==> config.mk <==
export PLATFORM = ihp-sg13g2
export DESIGN_NAME = wb_regfile_flat
export DESIGN_NICKNAME = d
export VERILOG_FILES = /design/src/rtl/wb_regfile_pkg.sv /design/src/rtl/wb_regfile_if.sv /design/src/rtl/wb_regfile_vec_lane_packer.sv /design/src/rtl/wb_regfile.sv /design/src/flat_wrapper.sv
export SDC_FILE = /design/constraint.sdc
export NUM_CORES = 2
export LEC_CHECK = 0
export ABC_CLOCK_PERIOD_IN_PS = 2900
export BUFFER_PORTS_ARGS = -buffer_cell sg13g2_buf_2
export CAP_MARGIN = 20
export CORE_ASPECT_RATIO = 0.75
export CORE_MARGIN = 22
export CORE_UTILIZATION = 50
export DETAILED_ROUTE_END_ITERATION = 10
export GPL_ROUTABILITY_DRIVEN = 0
export GPL_TIMING_DRIVEN = 1
export PLACE_DENSITY = 0.78
export RECOVER_POWER = 50
export SYNTH_ARGS = -nofsm -noshare
export SYNTH_HDL_FRONTEND = slang
export SYNTH_HIERARCHICAL = 1
export SYNTH_SLANG_ARGS = --single-unit
export TNS_END_PERCENT = 10
==> constraint.sdc <==
create_clock -name clk -period 2.9 [get_ports clk]
set_input_delay 0.58 -clock clk [delete_from_list [all_inputs] [get_ports clk]]
set_output_delay 0.58 -clock clk [all_outputs]
set_load 0.02 [all_outputs]
==> src/rtl/wb_regfile_pkg.sv <==
// rtl/wb_regfile_pkg.sv - shared widths, source encodings and lane merge helper
package wb_regfile_pkg;
    localparam int NUM_REGS   = 16;
    localparam int DATA_W     = 32;
    localparam int LANE_W     = 8;
    localparam int REG_IDX_W  = 4;
    localparam int LANES      = DATA_W / LANE_W;
    localparam int LANE_IDX_W = $clog2(LANES);

    typedef enum logic {
        SRC_ALU = 1'b0,
        SRC_MEM = 1'b1
    } src_sel_e;

    function automatic logic [DATA_W-1:0] merge_lane(
        input logic [DATA_W-1:0]     word,
        input logic [LANE_W-1:0]     lane_data,
        input logic [LANE_IDX_W-1:0] lane
    );
        logic [DATA_W-1:0] res;
        res = word;
        for (int i = 0; i < LANES; i++) begin
            if (lane == LANE_IDX_W'(i)) res[i*LANE_W +: LANE_W] = lane_data;
        end
        return res;
    endfunction
endpackage

==> src/rtl/wb_regfile_if.sv <==
// rtl/wb_regfile_if.sv - MEM/WB writeback inputs and decode-side read ports
interface wb_regfile_if;
    import wb_regfile_pkg::*;

    logic [DATA_W-1:0]     Do;
    logic [LANE_W-1:0]     Dob;
    logic [DATA_W-1:0]     ALU_Result;
    logic [REG_IDX_W-1:0]  Rg;
    logic                  WE_C;
    logic                  WE_V;
    logic                  SEL_C;
    logic                  SEL_DAT;
    logic                  PROHIB_WB;
    logic [REG_IDX_W-1:0]  rs_a;
    logic [REG_IDX_W-1:0]  rs_b;
    logic [REG_IDX_W-1:0]  rv_a;
    logic [REG_IDX_W-1:0]  rv_b;
    logic [DATA_W-1:0]     rd_sa;
    logic [DATA_W-1:0]     rd_sb;
    logic [DATA_W-1:0]     rd_va;
    logic [DATA_W-1:0]     rd_vb;
    logic                  wb_commit;
    logic [LANE_IDX_W-1:0] lane_ptr_dbg;

    modport master (
        output Do, Dob, ALU_Result, Rg, WE_C, WE_V, SEL_C, SEL_DAT, PROHIB_WB,
               rs_a, rs_b, rv_a, rv_b,
        input  rd_sa, rd_sb, rd_va, rd_vb, wb_commit, lane_ptr_dbg
    );

    modport slave (
        input  Do, Dob, ALU_Result, Rg, WE_C, WE_V, SEL_C, SEL_DAT, PROHIB_WB,
               rs_a, rs_b, rv_a, rv_b,
        output rd_sa, rd_sb, rd_va, rd_vb, wb_commit, lane_ptr_dbg
    );
endinterface

==> src/rtl/wb_regfile_vec_lane_packer.sv <==
// rtl/wb_regfile_vec_lane_packer.sv - per-register lane pointers and byte merge for vector writes
module vec_lane_packer
    import wb_regfile_pkg::*;
(
    input  logic                  clk,
    input  logic                  rst,
    input  logic [REG_IDX_W-1:0]  rg,
    input  logic                  wev,
    input  src_sel_e              src,
    input  logic [DATA_W-1:0]     cur_word,
    input  logic [LANE_W-1:0]     lane_data,
    input  logic [DATA_W-1:0]     word_data,
    output logic [DATA_W-1:0]     new_word,
    output logic [LANE_IDX_W-1:0] ptr
);
    logic [LANE_IDX_W-1:0] ptr_q [NUM_REGS];
    logic [LANE_IDX_W-1:0] ptr_next;

    assign ptr = ptr_q[rg];

    // A full-word write realigns packing to lane 0; the 2-bit increment wraps 3 -> 0.
    always_comb begin
        new_word = word_data;
        ptr_next = '0;
        if (src == SRC_MEM) begin
            new_word = merge_lane(cur_word, lane_data, ptr);
            ptr_next = ptr + 1'b1;
        end
    end

    always_ff @(posedge clk) begin
        if (rst) begin
            for (int i = 0; i < NUM_REGS; i++) ptr_q[i] <= '0;
        end else if (wev) begin
            ptr_q[rg] <= ptr_next;
        end
    end
endmodule

==> src/rtl/wb_regfile.sv <==
// rtl/wb_regfile.sv - writeback stage: scalar/vector register files with bypassed reads
module wb_regfile
    import wb_regfile_pkg::*;
(
    input  logic         clk,
    input  logic         rst,
    wb_regfile_if.slave  bus
);
    logic              wec;
    logic              wev;
    src_sel_e          src;
    logic [DATA_W-1:0] s_val;
    logic [DATA_W-1:0] v_new;
    logic [DATA_W-1:0] s_q [NUM_REGS];
    logic [DATA_W-1:0] v_q [NUM_REGS];
    logic              commit_q;

    assign src = src_sel_e'(bus.SEL_DAT);
    assign wec = bus.WE_C & ~bus.PROHIB_WB;
    assign wev = bus.WE_V & ~bus.PROHIB_WB;

    always_comb begin
        s_val = bus.ALU_Result;
        if (src == SRC_MEM) begin
            s_val = bus.SEL_C ? {{(DATA_W-LANE_W){1'b0}}, bus.Dob} : bus.Do;
        end
    end

    vec_lane_packer u_packer (
        .clk       (clk),
        .rst       (rst),
        .rg        (bus.Rg),
        .wev       (wev),
        .src       (src),
        .cur_word  (v_q[bus.Rg]),
        .lane_data (bus.Dob),
        .word_data (bus.ALU_Result),
        .new_word  (v_new),
        .ptr       (bus.lane_ptr_dbg)
    );

    // Bypass hands decode the post-write value; index 0 stays zero regardless.
    always_comb begin
        bus.rd_sa = s_q[bus.rs_a];
        if (wec && bus.rs_a == bus.Rg) bus.rd_sa = s_val;
        if (bus.rs_a == '0) bus.rd_sa = '0;
        bus.rd_sb = s_q[bus.rs_b];
        if (wec && bus.rs_b == bus.Rg) bus.rd_sb = s_val;
        if (bus.rs_b == '0) bus.rd_sb = '0;
        bus.rd_va = v_q[bus.rv_a];
        if (wev && bus.rv_a == bus.Rg) bus.rd_va = v_new;
        bus.rd_vb = v_q[bus.rv_b];
        if (wev && bus.rv_b == bus.Rg) bus.rd_vb = v_new;
    end

    always_ff @(posedge clk) begin
        if (rst) begin
            for (int i = 0; i < NUM_REGS; i++) begin
                s_q[i] <= '0;
                v_q[i] <= '0;
            end
            commit_q <= 1'b0;
        end else begin
            if (wec && bus.Rg != '0) s_q[bus.Rg] <= s_val;
            if (wev) v_q[bus.Rg] <= v_new;
            commit_q <= wec | wev;
        end
    end

    assign bus.wb_commit = commit_q;
endmodule

==> src/flat_wrapper.sv <==
// flat-port wrapper written by rule: the top's interface ports become plain ports
module wb_regfile_flat import wb_regfile_pkg::*;
  (clk, rst, bus_Do, bus_Dob, bus_ALU_Result, bus_Rg, bus_WE_C, bus_WE_V, bus_SEL_C, bus_SEL_DAT, bus_PROHIB_WB, bus_rs_a, bus_rs_b, bus_rv_a, bus_rv_b, bus_rd_sa, bus_rd_sb, bus_rd_va, bus_rd_vb, bus_wb_commit, bus_lane_ptr_dbg);
  wb_regfile_if bus_i ();
  input  logic clk;
  input  logic rst;
  input wire logic [$bits(bus_i.Do)-1:0] bus_Do;
  input wire logic [$bits(bus_i.Dob)-1:0] bus_Dob;
  input wire logic [$bits(bus_i.ALU_Result)-1:0] bus_ALU_Result;
  input wire logic [$bits(bus_i.Rg)-1:0] bus_Rg;
  input wire logic [$bits(bus_i.WE_C)-1:0] bus_WE_C;
  input wire logic [$bits(bus_i.WE_V)-1:0] bus_WE_V;
  input wire logic [$bits(bus_i.SEL_C)-1:0] bus_SEL_C;
  input wire logic [$bits(bus_i.SEL_DAT)-1:0] bus_SEL_DAT;
  input wire logic [$bits(bus_i.PROHIB_WB)-1:0] bus_PROHIB_WB;
  input wire logic [$bits(bus_i.rs_a)-1:0] bus_rs_a;
  input wire logic [$bits(bus_i.rs_b)-1:0] bus_rs_b;
  input wire logic [$bits(bus_i.rv_a)-1:0] bus_rv_a;
  input wire logic [$bits(bus_i.rv_b)-1:0] bus_rv_b;
  output wire logic [$bits(bus_i.rd_sa)-1:0] bus_rd_sa;
  output wire logic [$bits(bus_i.rd_sb)-1:0] bus_rd_sb;
  output wire logic [$bits(bus_i.rd_va)-1:0] bus_rd_va;
  output wire logic [$bits(bus_i.rd_vb)-1:0] bus_rd_vb;
  output wire logic [$bits(bus_i.wb_commit)-1:0] bus_wb_commit;
  output wire logic [$bits(bus_i.lane_ptr_dbg)-1:0] bus_lane_ptr_dbg;
  assign bus_i.Do = bus_Do;
  assign bus_i.Dob = bus_Dob;
  assign bus_i.ALU_Result = bus_ALU_Result;
  assign bus_i.Rg = bus_Rg;
  assign bus_i.WE_C = bus_WE_C;
  assign bus_i.WE_V = bus_WE_V;
  assign bus_i.SEL_C = bus_SEL_C;
  assign bus_i.SEL_DAT = bus_SEL_DAT;
  assign bus_i.PROHIB_WB = bus_PROHIB_WB;
  assign bus_i.rs_a = bus_rs_a;
  assign bus_i.rs_b = bus_rs_b;
  assign bus_i.rv_a = bus_rv_a;
  assign bus_i.rv_b = bus_rv_b;
  assign bus_rd_sa = bus_i.rd_sa;
  assign bus_rd_sb = bus_i.rd_sb;
  assign bus_rd_va = bus_i.rd_va;
  assign bus_rd_vb = bus_i.rd_vb;
  assign bus_wb_commit = bus_i.wb_commit;
  assign bus_lane_ptr_dbg = bus_i.lane_ptr_dbg;
  wb_regfile u_core (.clk(clk), .rst(rst), .bus(bus_i));
endmodule
After elaboration in Yosys (flattened, before gate mapping):

Memory sizes are Yosys's and may differ from the RTL's.
Cells that the tools add are included.

* $add $sub $neg: 1
* $mul: 0
* div/mod/pow operators: 0
* magnitude comparators: 0
* equality and inequality tests: 7
* shift operators: 0
* multiplexer cells: 31
* bitwise operators: 4
* reductions and logical operators: 12

Operator list (number)
* 32-bit 2-to-1 mux: 11
* 32-bit OR reduction: 2
* 8-bit 2-to-1 mux: 4
* 4-bit == test: 4
* 4-bit 2-to-1 mux: 3
* 1-bit 2-to-1 mux: 11
* 4-bit logical NOT: 2
* 1-bit logical AND: 5
* 2-bit == test, second input constant: 2
* 2-bit 2-to-1 mux: 2
* 4-bit nonzero test: 1
* 2-bit by 1-bit adder with 2-bit output, second input constant: 1
* 1-bit AND: 2
* 2-bit by 1-bit == test with 1-bit output, second input constant: 1
* 2-bit logical NOT: 1
* 2-bit OR reduction: 1
* 1-bit inverter: 1
* 1-bit OR: 1

* register bits: 1
* bits in latches: 0
* bits in writable memories: 1056
* memory bits (read-only): 0
* input bits: 99
* logic and storage cells: 59
* memories: 3

Memories
* u_core.s_q: words 16, width 32, rd ports 2, clocked after memory_dff 0, write ports 16, RTL line wb_regfile.sv:14 `logic [DATA_W-1:0] s_q [NUM_REGS];`
* u_core.v_q: words 16, width 32, rd ports 3, clocked after memory_dff 0, write ports 16, RTL line wb_regfile.sv:15 `logic [DATA_W-1:0] v_q [NUM_REGS];`
* u_core.u_packer.ptr_q: words 16, width 2, rd ports 1, clocked after memory_dff 0, write ports 16, RTL line wb_regfile_vec_lane_packer.sv:16 `logic [LANE_IDX_W-1:0] ptr_q [NUM_REGS];`

Depth between registers and ports, before layout:

* word-level depth: 8
* depth in mapped cells: 13
* depth with buffers taken out: 8

Cells and area by module:

Netlist, hierarchy kept.

Modules (own cells, without submodules)
* wb_regfile: instances 1, cells an instance 5617, area an instance 114590.0 um2, seq. area each 48645.9 um2
* vec_lane_packer: instances 1, cells an instance 363, area an instance 5053.1 um2, seq. area each 1567.6 um2

Worst setup path after synthesis:

No wires, ideal clock.

* kind: input port to output port
* start point: input bus_Rg[0]
* end point: output bus_rd_va[21]
* arrival time: 2131 ps
* data required time: 2320 ps
* setup slack: 189 ps
* stages: 12
* path buffers: 6
* cells stage by stage: buf_8 buf_16 buf_8 buf_2 mux4_1 mux4_1 and2_1 o21ai_1 nand3_1 buf_1 buf_1 mux2_1

* word-level cells in the longest chain between the ends: 5
* elaborated cells between the ends (all ways): 8
* classes of those cells: eq/ne (2); mux (3); reduce/logical (1); memory (2)

RTL lines
* start, declared: RTL line flat_wrapper.sv:10 `input wire logic [$bits(bus_i.Rg)-1:0] bus_Rg;`
* memory 16 x 2 bit
* 2-bit == test: RTL line wb_regfile_pkg.sv:23 `if (lane == LANE_IDX_W'(i)) res[i*LANE_W +: LANE_W] = lane_data;`
* 8-bit 2-to-1 mux *: RTL line wb_regfile_pkg.sv:23
* 32-bit 2-to-1 mux *: RTL line wb_regfile_vec_lane_packer.sv:25 `if (src == SRC_MEM) begin`
* named net u_core.v_new[21]: RTL line wb_regfile.sv:13 `logic [DATA_W-1:0] v_new;`
* 32-bit 2-to-1 mux *: RTL line wb_regfile.sv:51 `if (wev && bus.rv_a == bus.Rg) bus.rd_va = v_new;`
* end, declared: RTL line flat_wrapper.sv:22 `output wire logic [$bits(bus_i.rd_va)-1:0] bus_rd_va;`

Mark *: on every way through the listed nets, which the timed path passes. The rest lies on a longest branch.

Final worst setup path:

* start point: input bus_Rg[2]
* end point: output bus_rd_va[29]

The elaborated chain is that of the path after synthesis.

==> impl_metrics.json <==
{
  "period_minus_slack_ns": 2.900,
  "drv_fanout": 1,
  "holdCritPathClass": "flop to flop",
  "failed_checks": "max-fanout violations, negative setup slack",
  "clock-root-buffer": "buf_16",
  "avgViaCountPerCell": 7.088,
  "syn_area_um2": 119600,
  "insertion_delay_ns": 0.44,
  "clock-sinks": 1025,
  "busiest_layer": "Metal2",
  "start_util": 0.5052,
  "antenna_found_initial": 5,
  "row_count": 111,
  "cp.required_ns": 2.32,
  "wl_um": 307800,
  "yosys.cell_types.count": 37,
  "post-route-drc-count": 0,
  "worstMarginPinSlew_ns": 0.6153,
  "clk_path_buf_depth": 4,
  "holdWs_ns": 0.2989,
  "grt_util_metal4": 0.01744,
  "crit_slowest_cell": "nand3_1",
  "outcome": "finished, violations left",
  "cp_cell_sequence": "buf_2 > buf_2 > buf_2 > mux4_1 > and2_1 > o21ai_1 > nand3_1 > buf_4 > mux2_2 > buf_8",
  "io_buffers": 229,
  "drtPass1Iterations": 5,
  "avgSynthCellArea_um2": 20.01,
  "utilization": 0.5816,
  "grt_usage": 0.1350,
  "layout.nets": 7981,
  "postSynthCellCount": 5980,
  "fp.dieH_um": 467.6,
  "clk_pin_slew_ns": 0.02,
  "wl_per_cell_um": 39.03,
  "min_period_over_period": 1.000,
  "postRouteAntennaNets": 0,
  "boundaryPins": 230,
  "finalMaxSlewViolations": 0,
  "taps": 0,
  "grt_pass1_vias": 54460,
  "rsz0062_at_grt": "true",
  "vias": 55900,
  "slew_headroom": 0.7546,
  "ys_ff_latch": 1025,
  "drt_iter0_drc": 4511,
  "drive_gt1_frac": 0.1015,
  "grt_pass1_wl_um": 445500,
  "use_metal2": 0.3097,
  "gr-usage-metal3": 0.2212,
  "cts_tree": "built",
  "area_growth_pct": 15.14,
  "overflow": 0,
  "fmax_mhz": 344.8,
  "die_x_um": 608.9,
  "grt_max_degree": 17,
  "critPathKind": "input port to primary output",
  "synth_top_flop_cell": "dfrbpq_1",
  "h-tree-depth": 5,
  "yosysSeqAreaShare": 0.4197,
  "dieArea_um2": 284700,
  "core_um2": 236800,
  "crit_top_cell": "buf_2",
  "p_leak_uw": 7.094,
  "vdd_drop_max_mv": 7.645,
  "start_kind": "input port",
  "path_max_fanout": 6,
  "dp_hpwl_um": 240500,
  "maxCapViolCount": 0,
  "hold_viol": 0,
  "worst_ep_arrival_time_ns": 2.32,
  "setup_slack_ns": -0.0004039,
  "fin_worst_skew_ns": 0.02123,
  "setup_violations": 1,
  "p_per_area_nw_per_um2": 260.9,
  "synth_warnings": 5,
  "setup.worst_path.end_class": "primary output",
  "cts_buffers": 178,
  "slowest_delay_ns": 0.28
}
-- worst max-delay path, delay by kind of cell --
kind            cells  cell delay, ns
compound gates      1            0.04
simple gates        2            0.39
buf+inv             5            0.82
mux                 2            0.45
-- layout make-up --
cell class                 count  area [um2]
tie                         1025        7439
clock inverter                 1       5.443
timing repair buffer        1468       13440
clock buffer                 180        8165
inverter                      10       76.20
multi-input combinational   4174       58390
antenna                        4       21.77
sequential                  1025       50220
fill                       11780       99090
-- synthesized netlist by cell type (all sizes together), types with 41 or more instances --
cell,instances,share of area
nand2,1108,0.067
nor2b,107,0.0081
dfrbpq,1025,0.42
a221oi,71,0.0086
a21oi,59,0.0045
o21ai,1042,0.079
buf,769,0.092
nor3,55,0.0044
mux4,674,0.21
a22oi,55,0.0050
mux2,220,0.033
nor2,41,0.0030
nand2b,41,0.0032
nand3,534,0.040
-- metal layers --
metal | vias up | wire [um]
Metal5 | - | 1402
Metal4 | 91 | 24920
Metal3 | 2922 | 139300
Metal2 | 26580 | 142200
Metal1 | 26300 | -
-- flip-flops by register name (all words and copies together) (netlist names) --
signal                 cells
u_core/v_q               512
u_core/bus.wb_commit       1
u_core/u_packer/ptr_q     32
u_core/s_q               480
-- placed cells by master (no fill, tap or decap), types with 3 or more instances in the layout --
cell and n:
buf_8 70, buf_4 66, a22oi_1 55, xnor2_1 10, nand2b_1 39, mux4_1 674, inv_1 5, nand3b_1 15
buf_16 190, nand3_1 534, inv_4 3, mux2_1 218, nor3_1 51, or4_1 6, and3_1 33, nor2b_1 106
nor2_2 16, nand2_1 1106, nand4_1 37, nor2_1 25, a21o_1 15, nor3_2 4, buf_1 889, xor2_1 5
antennanp 4, or2_1 3, nor4_1 3, buf_2 433, and2_1 37, a21oi_1 59, inv_2 3, a221oi_1 71
dfrbpq_2 5, o21ai_1 1042, tiehi 1025, dfrbpq_1 1020
-- through the flow --
| stage | std cells | cell area [um2] | worst slack, ns | total power, uW | setup TNS [ns] |
|---|---|---|---|---|---|
| 2_1_floorplan | 7003 | 127100 | 0.1894 | 21640 | 0 |
| 3_3_place_gp | 7697 | 129100 | -0.2468 | 22270 | -1.877 |
| 3_5_place_dp | 7697 | 129100 | -0.2614 | 22310 | -3.426 |
| 4_1_cts | 7881 | 137500 | -0.02023 | 35830 | -0.03922 |
| 5_1_grt | 7885 | 137700 | -0.02349 | 36600 | -0.1019 |
| 6_report | 7887 | 137800 | -0.0004039 | 35940 | -0.0004039 |
-- report_power, final --
group	internal, uW	switching (uW)
Sequential	19300	45.5
Combinational	1460	1500
Clock	9040	4640
-- worst paths after layout --
| check | startpoint | endpoint | slack (ns) | cells after the start |
|---|---|---|---|---|
| setup reg to reg | u_core/u_packer/ptr_q[1][1] | u_core/v_q[10][22] | 0.67 | 14 |
| hold reg to reg | u_core/s_q[13][0] | u_core/s_q[13][0] | 0.30 | 2 |
| hold / removal | u_core/s_q[13][0] | u_core/s_q[13][0] | 0.30 | 2 |
| setup / recovery | bus_Rg[2] | bus_rd_va[29] | -0.0004 | 10 |
-- cell families (layout without fill, tap and decap cells) --
kind of cell,Yosys count,in the layout,synth area share
XOR/XNOR,15,15,0.001820
AO/OA/AOI/OAI,1242,1242,0.09868
AND/OR/NAND/NOR,2023,2023,0.1394
multiplexers,894,894,0.2480
buffers and inverters,779,1659,0.09226
flip-flops,1025,1025,0.4197
other,2,1029,0.0001213
-- timing repair --
item / 4_1_cts / 5_1_grt
hold endpoints to repair: 0 / 0
hold buffers: 0 / 0
pin swaps: 7 / 6
setup buffers: 3 / 5
setup endpoints to repair: 60 / 70
resized for setup: 28 / 39
Note: power is estimated with default switching activity, not from simulation.
